===== src/rtl/cache_pkg.sv =====
// -----------------------------------------------------------------------------
// cache_pkg
// Shared definitions for the cache fill controller: default geometry, the FSM
// state encoding, the fill_sel encoding and the arbiter grant bit positions.
// -----------------------------------------------------------------------------
package cache_pkg;

    // Default block geometry: 16-bit words per block and byte-address width
    localparam int WORDS_DEF  = 8;
    localparam int ADDR_W_DEF = 16;

    // fill_sel encoding: which cache owns the current fill
    localparam logic SEL_I = 1'b0;
    localparam logic SEL_D = 1'b1;

    // Bit positions inside the one-hot grant vector from fill_arb
    localparam int GNT_I = 0;
    localparam int GNT_D = 1;

    typedef enum logic [1:0] {
        ST_IDLE  = 2'd0,
        ST_FILL  = 2'd1,
        ST_DRAIN = 2'd2,
        ST_DONE  = 2'd3
    } fill_state_e;

endpackage


===== src/rtl/fill_arb.sv =====
// -----------------------------------------------------------------------------
// fill_arb
// Chooses which cache miss (I or D) is serviced next.
//
// Configuration macro: FILL_ARB_RR_EN
//   undefined : fixed priority, D wins a tie.
//   defined   : ties alternate using a last-granted bit (resets to I, so the
//               first tie goes to D).
//
// Ports
//   clk, rst   clock / async active-high reset (only with FILL_ARB_RR_EN)
//   take       the controller accepted the current grant (only with FILL_ARB_RR_EN)
//   req_i      I-cache miss request
//   req_d      D-cache miss request
//   gnt        one-hot grant, bit GNT_I / GNT_D
// -----------------------------------------------------------------------------
module fill_arb
    import cache_pkg::*;
(
`ifdef FILL_ARB_RR_EN
    input  logic       clk,
    input  logic       rst,
    input  logic       take,
`endif
    input  logic       req_i,
    input  logic       req_d,
    output logic [1:0] gnt
);

`ifdef FILL_ARB_RR_EN
    // last_d_q = 1 means D was granted most recently
    logic last_d_q;
    logic last_d_d;

    always_comb begin
        gnt = 2'b00;
        if (req_i && req_d) begin
            if (last_d_q) begin
                gnt[GNT_I] = 1'b1;
            end else begin
                gnt[GNT_D] = 1'b1;
            end
        end else if (req_d) begin
            gnt[GNT_D] = 1'b1;
        end else if (req_i) begin
            gnt[GNT_I] = 1'b1;
        end

        // The history only moves when the controller actually consumes a grant
        last_d_d = last_d_q;
        if (take) begin
            last_d_d = gnt[GNT_D];
        end
    end

    always_ff @(posedge clk or posedge rst) begin
        if (rst) begin
            last_d_q <= 1'b0;
        end else begin
            last_d_q <= last_d_d;
        end
    end
`else
    always_comb begin
        gnt = 2'b00;
        if (req_d) begin
            gnt[GNT_D] = 1'b1;
        end else if (req_i) begin
            gnt[GNT_I] = 1'b1;
        end
    end
`endif

endmodule


===== src/rtl/cache_fill_ctrl.sv =====
// -----------------------------------------------------------------------------
// cache_fill_ctrl
// Services I-cache and D-cache misses by reading a whole block from memory,
// writing each returned word into the data array and finally writing the tag.
//
// Configuration macro: FILL_ARB_RR_EN (round-robin tie break in fill_arb;
// default build uses fixed D priority).
//
// Ports
//   clk, rst        clock / async active-high reset
//   i_miss, i_addr  I-cache miss request (held until i_done) and byte address
//   d_miss, d_addr  D-cache miss request (held until d_done) and byte address
//   mem_en/mem_addr memory read issue strobe and byte address
//   mem_valid       read data returning this cycle (in issue order)
//   mem_rdata       returned read data
//   fill_sel        cache being filled (SEL_I / SEL_D)
//   data_wr, data_wr_word, data_wr_data   data-array word write
//   tag_wr          tag/valid write for the filled block
//   i_done, d_done  one-cycle fill-complete pulses
//   busy            controller not in IDLE
// -----------------------------------------------------------------------------
module cache_fill_ctrl
    import cache_pkg::*;
#(
    parameter int WORDS  = WORDS_DEF,
    parameter int ADDR_W = ADDR_W_DEF
) (
    input  logic                     clk,
    input  logic                     rst,
    input  logic                     i_miss,
    input  logic [ADDR_W-1:0]        i_addr,
    input  logic                     d_miss,
    input  logic [ADDR_W-1:0]        d_addr,
    output logic                     mem_en,
    output logic [ADDR_W-1:0]        mem_addr,
    input  logic                     mem_valid,
    input  logic [15:0]              mem_rdata,
    output logic                     fill_sel,
    output logic                     data_wr,
    output logic [$clog2(WORDS)-1:0] data_wr_word,
    output logic [15:0]              data_wr_data,
    output logic                     tag_wr,
    output logic                     i_done,
    output logic                     d_done,
    output logic                     busy
);

    localparam int OFF_W = $clog2(WORDS);

    // A block spans 2*WORDS bytes, so the block base clears the low OFF_W+1 bits
    localparam logic [ADDR_W-1:0] LOW_MASK  = ADDR_W'((2 * WORDS) - 1);
    localparam logic [OFF_W-1:0]  LAST_WORD = OFF_W'(WORDS - 1);

    fill_state_e        state_q, state_d;
    logic [OFF_W-1:0]   issue_cnt_q, issue_cnt_d;
    logic [OFF_W-1:0]   ret_cnt_q, ret_cnt_d;
    logic [ADDR_W-1:0]  base_q, base_d;
    logic               fill_sel_q, fill_sel_d;
    logic               mem_en_q, mem_en_d;
    logic [ADDR_W-1:0]  mem_addr_q, mem_addr_d;
    logic               tag_wr_q, tag_wr_d;
    logic               i_done_q, i_done_d;
    logic               d_done_q, d_done_d;
    logic               busy_q, busy_d;

    logic [1:0]         gnt;
    logic               ret_fire;
    logic               issue_last;
    logic               ret_last;

`ifdef FILL_ARB_RR_EN
    logic arb_take;
    assign arb_take = (state_q == ST_IDLE) && (gnt != 2'b00);

    fill_arb u_arb (
        .clk   (clk),
        .rst   (rst),
        .take  (arb_take),
        .req_i (i_miss),
        .req_d (d_miss),
        .gnt   (gnt)
    );
`else
    fill_arb u_arb (
        .req_i (i_miss),
        .req_d (d_miss),
        .gnt   (gnt)
    );
`endif

    // Returns only count while a fill is in flight; anything else is stray
    assign ret_fire   = mem_valid && ((state_q == ST_FILL) || (state_q == ST_DRAIN));
    assign issue_last = (issue_cnt_q == LAST_WORD);
    assign ret_last   = (ret_cnt_q == LAST_WORD);

    // Data-array writes follow mem_valid in the same cycle
    assign data_wr      = ret_fire;
    assign data_wr_word = ret_fire ? ret_cnt_q : '0;
    assign data_wr_data = ret_fire ? mem_rdata : 16'h0000;

    assign mem_en   = mem_en_q;
    assign mem_addr = mem_addr_q;
    assign fill_sel = fill_sel_q;
    assign tag_wr   = tag_wr_q;
    assign i_done   = i_done_q;
    assign d_done   = d_done_q;
    assign busy     = busy_q;

    always_comb begin
        state_d     = state_q;
        issue_cnt_d = issue_cnt_q;
        ret_cnt_d   = ret_cnt_q;
        base_d      = base_q;
        fill_sel_d  = fill_sel_q;

        unique case (state_q)
            ST_IDLE: begin
                if (gnt != 2'b00) begin
                    fill_sel_d  = gnt[GNT_D] ? SEL_D : SEL_I;
                    base_d      = (gnt[GNT_D] ? d_addr : i_addr) & ~LOW_MASK;
                    issue_cnt_d = '0;
                    ret_cnt_d   = '0;
                    state_d     = ST_FILL;
                end
            end
            ST_FILL: begin
                // Counter holds at the last word rather than wrapping
                if (issue_last) begin
                    state_d = ST_DRAIN;
                end else begin
                    issue_cnt_d = issue_cnt_q + 1'b1;
                end
            end
            ST_DRAIN: begin
            end
            ST_DONE: begin
                // Dropping fill_sel here keeps it low whenever we sit in IDLE
                fill_sel_d = SEL_I;
                state_d    = ST_IDLE;
            end
            default: begin
                state_d = ST_IDLE;
            end
        endcase

        // The final return wins over the FILL->DRAIN step when both coincide
        if (ret_fire) begin
            if (ret_last) begin
                state_d = ST_DONE;
            end else begin
                ret_cnt_d = ret_cnt_q + 1'b1;
            end
        end

        // Outputs are registered from the next-state view so they line up
        // exactly with the state they describe
        mem_en_d   = (state_d == ST_FILL);
        mem_addr_d = mem_en_d ? (base_d + (ADDR_W'(issue_cnt_d) << 1)) : '0;
        tag_wr_d   = (state_d == ST_DONE);
        i_done_d   = (state_d == ST_DONE) && (fill_sel_d == SEL_I);
        d_done_d   = (state_d == ST_DONE) && (fill_sel_d == SEL_D);
        busy_d     = (state_d != ST_IDLE);
    end

    always_ff @(posedge clk or posedge rst) begin
        if (rst) begin
            state_q     <= ST_IDLE;
            issue_cnt_q <= '0;
            ret_cnt_q   <= '0;
            base_q      <= '0;
            fill_sel_q  <= SEL_I;
            mem_en_q    <= 1'b0;
            mem_addr_q  <= '0;
            tag_wr_q    <= 1'b0;
            i_done_q    <= 1'b0;
            d_done_q    <= 1'b0;
            busy_q      <= 1'b0;
        end else begin
            state_q     <= state_d;
            issue_cnt_q <= issue_cnt_d;
            ret_cnt_q   <= ret_cnt_d;
            base_q      <= base_d;
            fill_sel_q  <= fill_sel_d;
            mem_en_q    <= mem_en_d;
            mem_addr_q  <= mem_addr_d;
            tag_wr_q    <= tag_wr_d;
            i_done_q    <= i_done_d;
            d_done_q    <= d_done_d;
            busy_q      <= busy_d;
        end
    end

endmodule


===== config.mk =====
export PLATFORM = ihp-sg13g2
export DESIGN_NAME = cache_fill_ctrl
export DESIGN_NICKNAME = d
export VERILOG_FILES = /design/src/rtl/cache_pkg.sv /design/src/rtl/fill_arb.sv /design/src/rtl/cache_fill_ctrl.sv
export SDC_FILE = /design/constraint.sdc
export NUM_CORES = 1
export LEC_CHECK = 0
export BUFFER_PORTS_ARGS = -buffer_cell sg13g2_buf_1
export CAP_MARGIN = 20
export CELL_PAD_IN_SITES_DETAIL_PLACEMENT = 0
export CELL_PAD_IN_SITES_GLOBAL_PLACEMENT = 2
export CORE_ASPECT_RATIO = 0.9
export CORE_UTILIZATION = 33
export CTS_BUF_LIST = sg13g2_buf_4 sg13g2_buf_8
export CTS_CLUSTER_DIAMETER = 100
export CTS_CLUSTER_SIZE = 5
export DETAILED_ROUTE_END_ITERATION = 12
export PLACE_DENSITY = 0.8
export REMOVE_ABC_BUFFERS = 1
export SYNTH_ARGS = -nofsm -noshare
export SYNTH_HDL_FRONTEND = slang
export SYNTH_HIERARCHICAL = 1
export SYNTH_SLANG_ARGS = --single-unit

===== constraint.sdc =====
create_clock -name clk -period 2 [get_ports clk]
set_clock_uncertainty 0.05 [all_clocks]
set_input_delay 0.1 -clock clk [delete_from_list [all_inputs] [get_ports clk]]
set_output_delay 0.1 -clock clk [all_outputs]
set_load 0.05 [all_outputs]

==> run_results.csv, run 1 <==
group,metric,value,unit
worst_setup_path,cp_data_arrival_time,1.84,ns
finish,syn_to_final_growth,16.6,%
power_and_ir_drop,static-leakage-power,0.529,uW
placed_design,io_buffer_count,86,
detailed_routing,vias_per_cell,5.75,
worst_setup_path,r2r-start,"state_q[0]",
hold_path,hold_class,"in2reg",
detailed_routing,dr.first_iter.drc_count,129,
worst_setup_path,cp-end-kind,"flip-flop",
clock_tree,postCtsResizedCells,0,
floorplanning,floorplan.initialDensity,33.9,%
synthesis,part_of_the_yosys_area_used_for_sequential_elements,48.7,%
placed_design,place.detailed.hpwl,8.06,mm
status,status,"finished clean",
finish,final_nets,439,
clock_tree,hold_buf_count_cts,0,
floorplanning,die_h,147,um
synthesis,yosys_register_bits,46,
worst_setup_path,cp-start-kind,"flip-flop",
power_and_ir_drop,powerDensity,766,nW/um2
finish,n_antenna_cell,0,
timing,slew_violations,0,
placed_design,globalplace.congestion,0.597,
worst_setup_path,timing.setup.critical_path_class,"reg2reg",
synthesis,synth.largest_area_cell,"sg13g2_dfrbpq_1",
floorplanning,ios,95,
power_and_ir_drop,overall_power,4130,uW
synthesis,yosys_warnings,4,
detailed_routing,detail_route.wl_per_cell,26.0,um
finish,filler_cell_count,905,
synthesis,synth_cells,277,
global_route,grt_pass1_vias,2423,
clock_tree,cts-htree-levels,3,
synthesis,main_flop_type_after_synthesis,"sg13g2_dfrbpq_1",
clock_tree,clock_sink_count,46,
detailed_routing,remaining_drc_errors,0,
clock_tree,clock_tree.root_cell,"sg13g2_buf_4",
clock_tree,clk_pin_slew,0.05,ns
flow_run,cap_viol_max_count,0,
detailed_routing,drt.antenna.violating_nets,0,
global_route,grt_pass1_wl,15.9,mm
timing,post-route-min-period,1.78,ns
detailed_routing,drt_first_pass_iters,4,
worst_setup_path,crit_fanout,8,
timing,tightestPinTransition,0.336,ns
synthesis,syn_area,4620,um2
floorplanning,core_area,13600,um2
synthesis,synthesis.area_per_instance,16.7,um2
detailed_routing,routed_wl,10.0,mm
synthesis,yosys.cell_count.top_type,"sg13g2_dfrbpq_1",
worst_setup_path,timing.critical_path.required,2.06,ns
detailed_routing,detailroute.via_count,2219,
global_route,overflow,0,
global_route,grt_antenna_before_repair,0,
global_route,gr-usage-all-layers,6.03,%
timing,maxClockFrequency,0.562,GHz
floorplanning,die-area,23500,um2
timing,fanout_violations,0,
synthesis,synth.top_cells.by_area,"sg13g2_dfrbpq_1, sg13g2_mux2_1, sg13g2_and2_1, sg13g2_nor2_1, sg13g2_a21oi_1",
timing,final_hold_viol_count,0,
timing,rsz0062_at_grt,"false",
synthesis,synthDistinctLibCells,33,
finish,multi_input_combinational_cell_area,2070,um2
floorplanning,floorplan.rows,29,
floorplanning,die_width,160,um
clock_tree,cts_tree,"done",
floorplanning,tapcell.inserted,0,
clock_tree,ctsLongestPathBuffers,2,
clock_tree,cts_setup_buffers,0,
clock_tree,clock_latency,0.23,ns
worst_setup_path,worst_setup_path_startpoint,"state_q[0]",
global_route,grt_max_degree,9,
timing,fin_crit_sh,89.0,%
finish,layout.area.seq,2260,um2
clock_tree,cts_buffers,9,
timing,worst_slew_margin_rel,86.6,%
finish,fraction_of_layout_instances_using_a_drive_strength_above_1,5.18,%
timing,worst_hold_slack,0.0299,ns
synthesis,synth_top_cells_by_count,"sg13g2_dfrbpq_1, sg13g2_and2_1, sg13g2_nor2_1",
hold_path,hold_path_startpoint,"mem_valid",
timing,final-setup-viol-count,0,
power_and_ir_drop,vdd_drop_max,0.00942,V
synthesis,yosys.area.top_type_share,48.7,%
cells in the final DEF, fill, tap and decap left out:
master / n
sg13g2_or2_1: 4
sg13g2_nand2_2: 2
sg13g2_or3_1: 1
sg13g2_nand3b_1: 2
sg13g2_nor3_1: 11
sg13g2_o21ai_1: 14
sg13g2_inv_1: 16
sg13g2_buf_4: 9
sg13g2_a221oi_1: 2
sg13g2_nand4_1: 6
sg13g2_or4_1: 1
sg13g2_nor2b_1: 3
sg13g2_a22oi_1: 3
sg13g2_nand3_1: 5
sg13g2_and3_1: 1
sg13g2_nor4_1: 10
sg13g2_buf_1: 111
sg13g2_a21o_1: 7
sg13g2_nor2b_2: 1
sg13g2_nand2b_1: 3
sg13g2_xnor2_1: 2
sg13g2_a21oi_1: 19
sg13g2_mux2_1: 23
sg13g2_xor2_1: 2
sg13g2_nor2_2: 2
sg13g2_inv_2: 1
sg13g2_dfrbpq_1: 45
sg13g2_nor2_1: 28
sg13g2_and2_1: 33
sg13g2_and4_1: 1
sg13g2_nand2_1: 13
sg13g2_buf_2: 4
sg13g2_dfrbpq_2: 1
power breakdown:
group          switching [uW]  internal [uW]
Combinational            1270            620
Sequential                104           1760
Clock                     204            169
cells by family (layout without fill, tap and decap cells):
family	after synthesis	in the layout	share of synthesized area (%)
DFF	46	46	48.7
muxes	23	23	9.02
buffers and inverters	32	141	6.55
AOI/OAI and AO/OA	45	45	9.73
xor gates and xnor gates	4	4	1.26
and+or+nand+nor	127	127	24.7
worst max-delay path: stages, from the launching register on:
cell and delay, ns:
sg13g2_dfrbpq_2 0.23, sg13g2_xor2_1 0.12, sg13g2_nand2_2 0.07, sg13g2_inv_1 0.11
sg13g2_and2_1 0.12, sg13g2_nand2_1 0.10, sg13g2_inv_1 0.06, sg13g2_or2_1 0.18
sg13g2_buf_1 0.17, sg13g2_nor4_1 0.21, sg13g2_nand3b_1 0.16, sg13g2_nand3_1 0.08
flip-flops by register name, summed over array words and instances, names as in the netlist:
signal and flops:
base_q 16, mem_addr 16, issue_cnt_q 3, ret_cnt_q 3
state_q 2, busy 1, d_done 1, fill_sel 1
i_done 1, mem_en 1, tag_wr 1
per-layer routing:
metal | vias to the layer above | share of wire [%] | GRT usage (%) | wire length, um
Metal1 | 1201 | - | - | -
Metal2 | 1004 | 48 | 13.6 | 4820
Metal3 | 14 | 51 | 10.9 | 5130
Metal4 | 0 | 0.70 | 0 | 70
Metal5 | - | 0 | 0 | 0
final cells by class:
type                       count  share of cell area (%)
sequential                    46                    41.8
multi-input combinational    199                    38.4
timing repair buffer         115                    15.6
clock buffer                   9                    2.42
inverter                      15                    1.55
clock inverter                 2                   0.202
per-stage QoR:
stage / cells / utilization [%] / instance area, um2 / worst slack [ns] / TNS [ns]
2_1_floorplan: 260 / - / 4410 / -0.102 / -0.862
3_3_place_gp: 375 / 38.5 / 5250 / 0.116 / 0
3_5_place_dp: 375 / 38.5 / 5250 / 0.0689 / 0
4_1_cts: 386 / 39.5 / 5390 / 0.138 / 0
5_1_grt: 386 / 39.6 / 5390 / 0.0119 / 0
6_report: 386 / 39.6 / 5390 / 0.219 / 0
path summary, 6_finish.rpt:
kind	to	slack (ns)	cells after the start
min in group asynchronous	state_q[0]	0.18	2
worst max register to register	mem_addr[8]	0.22	11
worst min register to register	base_q[0]	0.23	1
max in group asynchronous	base_q[5]	1.22	4
worst max-delay path	mem_addr[8]	0.22	11
worst min-delay path	ret_cnt_q[0]	0.03	3
(Power assumes the default switching activity.)
==> run 2: changes to the inputs <==
- CORE_ASPECT_RATIO: 0.9 -> 2
==> run 2 against run 1 <==
  * Die area up 2.1%
  * Clock-buffer cell count unchanged
  * Core utilization rose by 1.0 points
  * Cell area is 1.5% higher
  * Highest routed layer unchanged
  * Sequential power about the same
  * Maximum frequency rose by 0.33%
  * Global-route usage about the same
  * Final cell count increased by 0.26%
  * Register-to-register slack hardly changed
  * Power grew 4.9%
  * First-iteration DRC count shrank 9.3%
==> run_results.csv, run 2 (same netlist as run 1, synthesis figures left out) <==
group,metric,value,unit
finish,n_antenna_cell,0,
floorplanning,core_area,13500,um2
detailed_routing,drt_first_pass_iters,4,
timing,fin_crit_sh,88.8,%
timing,tightestPinTransition,0.290,ns
worst_setup_path,r2r-start,"state_q[0]",
worst_setup_path,cp-start-kind,"flip-flop",
global_route,overflow,0,
timing,fin_ws,0.225,ns
placed_design,io_buffer_count,86,
clock_tree,clk_pin_slew,0.03,ns
power_and_ir_drop,static-leakage-power,0.518,uW
detailed_routing,remaining_drc_errors,0,
global_route,grt_antenna_before_repair,0,
clock_tree,cts_tree,"done",
worst_setup_path,critical_path.n_buffers_inverters,4,
worst_setup_path,cp_data_arrival_time,1.78,ns
timing,worst_hold_slack,0.0828,ns
clock_tree,cts_setup_buffers,0,
floorplanning,floorplan.rows,43,
placed_design,post-place-ws,0.147,ns
clock_tree,clock_sink_count,46,
placed_design,globalplace.congestion,0.543,
timing,timing.setup.tns,0,ns
worst_setup_path,worst_setup_path_startpoint,"state_q[0]",
clock_tree,ctsLongestPathBuffers,2,
finish,layout.cells.most_common,"sg13g2_buf_1",
detailed_routing,vias_per_cell,5.67,
detailed_routing,dr.first_iter.drc_count,117,
global_route,gr-usage-all-layers,5.99,%
worst_setup_path,worst_path_dominant_cell_family,"simple AND/OR/NAND/NOR gates",
floorplanning,floorplan.initialDensity,34.3,%
worst_setup_path,path_cells,"xor2_1, nand2_2, inv_1, and2_1, nand2_1, inv_1, or2_1, inv_2, buf_1, and2_1, mux2_1",
status,status,"finished clean",
flow_run,cap_viol_max_count,0,
detailed_routing,drt.antenna.violating_nets,0,
worst_setup_path,worst_path_max_delay_cell,"sg13g2_dfrbpq_1",
timing,slew_violations,0,
floorplanning,tapcell.inserted,0,
global_route,grt_pass1_vias,2238,
timing,maxClockFrequency,0.563,GHz
clock_tree,clock_tree.root_cell,"sg13g2_buf_8",
worst_setup_path,slowest_delay,0.27,ns
finish,fraction_of_layout_instances_using_a_drive_strength_above_1,4.39,%
worst_setup_path,cp-end-kind,"flip-flop",
detailed_routing,routed_wl,10.0,mm
clock_tree,postCtsResizedCells,0,
placed_design,dpl-instance-area,5250,um2
floorplanning,die-area,24000,um2
worst_setup_path,timing.critical_path.required,2.01,ns
timing,final-setup-viol-count,0,
clock_tree,clock_latency,0.18,ns
global_route,grt_max_degree,9,
finish,final_cell_mix,"sg13g2_buf_1, sg13g2_dfrbpq_1, sg13g2_and2_1, sg13g2_nor2_1, sg13g2_mux2_1",
power_and_ir_drop,vdd_drop_max,0.00689,V
floorplanning,die_h,202,um
clock_tree,hold_buf_count_cts,0,
timing,final_hold_viol_count,0,
timing,fanout_violations,0,
hold_path,hold_class,"in2reg",
clock_tree,cts_buffers,9,
floorplanning,ios,95,
timing,post-route-min-period,1.78,ns
finish,syn_to_final_growth,18.4,%
power_and_ir_drop,powerDensity,791,nW/um2
placed_design,place.detailed.hpwl,8.33,mm
clock_tree,cts-htree-levels,3,
hold_path,hold_path_startpoint,"mem_valid",
worst_setup_path,crit_fanout,8,
floorplanning,die_width,119,um
detailed_routing,detailroute.via_count,2194,
timing,worst_slew_margin_rel,88.4,%
finish,final_nets,440,
finish,stdcell_area,5470,um2
timing,rsz0062_at_grt,"false",
worst_setup_path,timing.setup.critical_path_class,"reg2reg",
global_route,grt_pass1_wl,15.8,mm
detailed_routing,detail_route.wl_per_cell,25.9,um
==> run 2: final timing paths <==
kind	to	slack, ns	cells after the start
worst max-delay path	mem_addr[13]	0.22	11
worst min-delay path	ret_cnt_q[0]	0.08	3
worst max register to register	mem_addr[13]	0.22	11
worst min register to register	base_q[0]	0.22	1
max in group asynchronous	mem_addr[2]	1.19	4
min in group asynchronous	base_q[14]	0.24	2
==> run 2: power by group <==
part	internal (uW)	total, uW	switching (uW)
Combinational	619	1900	1280
Clock	333	560	227
Sequential	1770	1880	109
==> run 2: cell type report <==
class                      count  area [um2]
fill                         890        8020
clock inverter                 2        10.9
timing repair buffer         116         846
clock buffer                   9         212
sequential                    46        2250
multi-input combinational    199        2070
inverter                      15        83.5
==> run 2: per-stage QoR <==
step | std cells | total power, uW | util [%]
detailed placement | 376 | 3810 | 38.9
finish | 387 | 4330 | 40.6
floorplan | 260 | 3250 | -
global placement | 376 | 3800 | 38.9
global route | 387 | 4600 | 40.6
CTS | 387 | 4380 | 40.6
==> run 2: worst reg2reg max path, delay by kind of cell (launching register included) <==
family	cells	stage delay [ns]
flip-flops	1	0.27
AND/OR/NAND/NOR	5	0.63
multiplexers	1	0.11
XOR/XNOR	1	0.16
buffers and inverters	4	0.44
==> run 2: layer usage <==
metal / GRT usage, % / share of wire (%) / up-vias / wire, um
Metal3: 7.95 / 40 / 18 / 4060
Metal4: 0 / 0.61 / 0 / 61
Metal1: - / - / 1205 / -
Metal5: 0 / 0 / - / 0
Metal2: 17.0 / 59 / 971 / 5910
==> run 3: changes to the inputs <==
- PLACE_DENSITY: 0.8 -> 0.81
- SYNTH_HIERARCHICAL: 1 -> default
==> run 3 against run 2 <==
  * Cell area is 1.2% higher
  * First-iteration DRC count up 12%
  * Die area grew 0.30%
  * Final cell count up 6.7%
  * Critical endpoint is now mem_addr[15]
==> run_results.csv, run 3 <==
group,metric,value,unit
status,status,"finished clean",
global_route,grt_pass1_wl,16.7,mm
detailed_routing,routed-wl-metal3,4.22,mm
detailed_routing,drt_first_pass_iters,4,
synthesis,synth-compound-area-share,13.8,%
placed_design,io_buffer_count,86,
finish,n_antenna_cell,0,
clock_tree,cts_buffers,9,
finish,final_cell_mix,"sg13g2_buf_1, sg13g2_dfrbpq_1, sg13g2_inv_1, sg13g2_and2_1",
floorplanning,die_width,119,um
worst_setup_path,worst-r2r-cell-count,8,
global_route,gr-usage-all-layers,6.50,%
synthesis,yosys.cell_count.top_type,"sg13g2_dfrbpq_1",
worst_setup_path,timing.reg2reg.setup_slack,0.15,ns
worst_setup_path,worst_path_max_delay_cell,"sg13g2_or4_1",
synthesis,synth-simple-area-share,23.6,%
worst_setup_path,timing.setup.critical_path_class,"reg2reg",
power_and_ir_drop,vdd_drop_max,0.00414,V
finish,filler_cell_count,916,
worst_setup_path,worst_path_dominant_cell_family,"simple AND/OR/NAND/NOR gates",
synthesis,synth_xor_area_share,2.50,%
detailed_routing,detailroute.via_count,2314,
timing,final_hold_viol_count,0,
worst_setup_path,critical_path.n_buffers_inverters,1,
synthesis,syn_area,4640,um2
hold_path,hold_path_startpoint,"d_addr[14]",
power_and_ir_drop,powerDensity,765,nW/um2
synthesis,synth.largest_area_cell,"sg13g2_dfrbpq_1",
timing,fin_crit_sh,92.6,%
worst_setup_path,cp_data_arrival_time,1.85,ns
synthesis,yosys_register_bits,46,
placed_design,place.detailed.hpwl,9.18,mm
hold_path,worst_hold_path.endpoint,"base_q[14]",
detailed_routing,metal2_length,6.52,mm
finish,final_nets,466,
synthesis,muxShareOfSynthArea,2.03,%
timing,tightestPinTransition,0.299,ns
clock_tree,clk_pin_slew,0.03,ns
worst_setup_path,top_cell_by_count_worst_path,"sg13g2_or4_1",
flow_run,cap_viol_max_count,0,
finish,fraction_of_layout_instances_using_a_drive_strength_above_1,5.08,%
floorplanning,die-area,24100,um2
floorplanning,tapcell.inserted,0,
worst_setup_path,crit_fanout,7,
detailed_routing,dr.first_iter.drc_count,131,
synthesis,part_of_the_yosys_area_used_for_sequential_elements,48.5,%
synthesis,synth_cells,291,
synthesis,synth_comb_area_leader,"simple AND/OR/NAND/NOR gates",
detailed_routing,drt.antenna.violating_nets,0,
timing,worst_slew_margin_rel,88.1,%
clock_tree,ctsLongestPathBuffers,2,
synthesis,synthDistinctLibCells,33,
timing,post-route-min-period,1.85,ns
synthesis,yosys_warnings,1,
detailed_routing,metal4WireLength,325,um
worst_setup_path,cp-start-kind,"flip-flop",
clock_tree,clock_sink_count,46,
timing,timing.setup.tns,0,ns
clock_tree,cts_tree,"done",
timing,slew_violations,0,
global_route,grt_pass1_vias,2341,
detailed_routing,detail_route.wl_per_cell,26.8,um
placed_design,globalplace.congestion,0.500,
hold_path,hold_class,"in2reg",
detailed_routing,vias_per_cell,5.60,
detailed_routing,routed_wl,11.1,mm
timing,maxClockFrequency,0.540,GHz
worst_setup_path,timing.critical_path.required,2.00,ns
worst_setup_path,critical_path.reg2reg.endpoint,"mem_addr[15]",
synthesis,synth_top_cells_by_count,"sg13g2_dfrbpq_1, sg13g2_inv_1, sg13g2_and2_1",
global_route,overflow,0,
detailed_routing,remaining_drc_errors,0,
clock_tree,clock_latency,0.18,ns
global_route,grt_antenna_before_repair,0,
global_route,grt_max_degree,9,
floorplanning,ios,95,
finish,multi_input_combinational_cell_area,1960,um2
hold_path,whs_path_depth,3,
worst_setup_path,slowest_delay,0.32,ns
timing,fanout_violations,0,
worst_setup_path,path_cells,"nor2_2, buf_1, mux2_2, o21ai_1, or4_1, or4_1, or3_1, a21oi_1",
finish,final_core_util,39.9,%
synthesis,synthesis.area_per_instance,16.0,um2
floorplanning,floorplan.rows,44,
worst_setup_path,cp-end-kind,"flip-flop",
synthesis,synth.top_cells.by_area,"sg13g2_dfrbpq_1, sg13g2_and2_1, sg13g2_o21ai_1, sg13g2_inv_1, sg13g2_nor2_1",
worst_setup_path,r2r-start,"state_q[1]",
floorplanning,floorplan.initialDensity,33.4,%
power_and_ir_drop,static-leakage-power,0.540,uW
synthesis,yosys.area.top_type_share,48.5,%
timing,rsz0062_at_grt,"false",
floorplanning,die_h,203,um
finish,layout.area.seq,2250,um2
finish,syn_to_final_growth,19.3,%
clock_tree,cts-htree-levels,3,
clock_tree,clock_tree.root_cell,"sg13g2_buf_8",
finish,layout.cells.most_common,"sg13g2_buf_1",
floorplanning,core_area,13900,um2
timing,final-setup-viol-count,0,
detailed_routing,routed.top_layer,"Metal4",
synthesis,main_flop_type_after_synthesis,"sg13g2_dfrbpq_1",
==> run 3: cell types whose count changed in the layout (fill, tap and decap cells not counted), moves of 8 or more <==
cell,before,now
sg13g2_mux2_1,23,3
sg13g2_inv_1,16,35
sg13g2_nand2b_1,3,13
sg13g2_buf_1,114,123
sg13g2_nand2_1,13,22
sg13g2_nor4_1,10,1
sg13g2_o21ai_1,14,23
sg13g2_a221oi_1,2,10
==> run 3: what timing repair did <==
item / 4_1_cts / 5_1_grt
gates resized for setup: 0 / 1
hold buffers: 0 / 0
setup buffers: 0 / 2
endpoints found under the setup margin: 0 / 4
endpoints found under the hold margin: 0 / 0
==> run 3: cell type report <==
class	count	share of cell area (%)
Clock buffer	9	3.83
Timing Repair Buffer	126	16.7
Multi-Input combinational cell	197	35.3
Inverter	33	3.24
Sequential cell	46	40.7
Clock inverter	2	0.197
==> run 3: how the worst max path moves through the flow <==
| stage | start | cells after the start | endpoint | slack, ns |
|---|---|---|---|---|
| 2_1_floorplan | state_q[1] | 8 | mem_addr[11] | 0.07 |
| 3_3_place_gp | i_miss | 10 | mem_addr[15] | 0.09 |
| 3_5_place_dp | i_miss | 11 | mem_addr[12] | 0.09 |
| 4_1_cts | state_q[1] | 9 | mem_addr[12] | 0.11 |
| 5_1_grt | state_q[1] | 8 | mem_addr[15] | 0.002 |
| 6_report | state_q[1] | 8 | mem_addr[15] | 0.15 |
==> run 3: layer usage <==
layer	up-vias	GRT usage (%)
Metal3	36	8.27
Metal5	-	0
Metal1	1252	-
Metal2	1026	18.8
Metal4	0	0.0954
==> run 3: kinds of logic (layout without fill, tap and decap cells) <==
| kind of cell | after synthesis | in the layout |
|---|---|---|
| multiplexers | 5 | 5 |
| AND/OR/NAND/NOR | 123 | 123 |
| AO/OA/AOI/OAI | 61 | 61 |
| XOR/XNOR | 8 | 8 |
| buffers and inverters | 48 | 170 |
| flip-flops | 46 | 46 |
==> run 3: tightest hold or removal path, delay by kind of cell <==
family          cells  cell delay, ns
compound gates      1            0.11
buf+inv             2            0.09
==> run 3: power by group <==
part           internal (uW)  total, uW  switching, uW
logic                    578       1770           1190
clock network            333        568            234
registers               1780       1900            119
total                   2690       4240           1550
==> run 3: through the flow <==
stage | area [um2] | total power (uW) | hold WS [ns] | std cells | worst slack, ns
4_1_cts | 5520 | 4270 | 0.117 | 411 | 0.109
2_1_floorplan | 4380 | 3140 | 0.165 | 276 | 0.0704
3_3_place_gp | 5290 | 3660 | 0.213 | 400 | 0.0895
6_report | 5540 | 4240 | 0.117 | 413 | 0.148
5_1_grt | 5540 | 4500 | 0.126 | 413 | 0.00200
3_5_place_dp | 5290 | 3680 | 0.218 | 400 | 0.0863
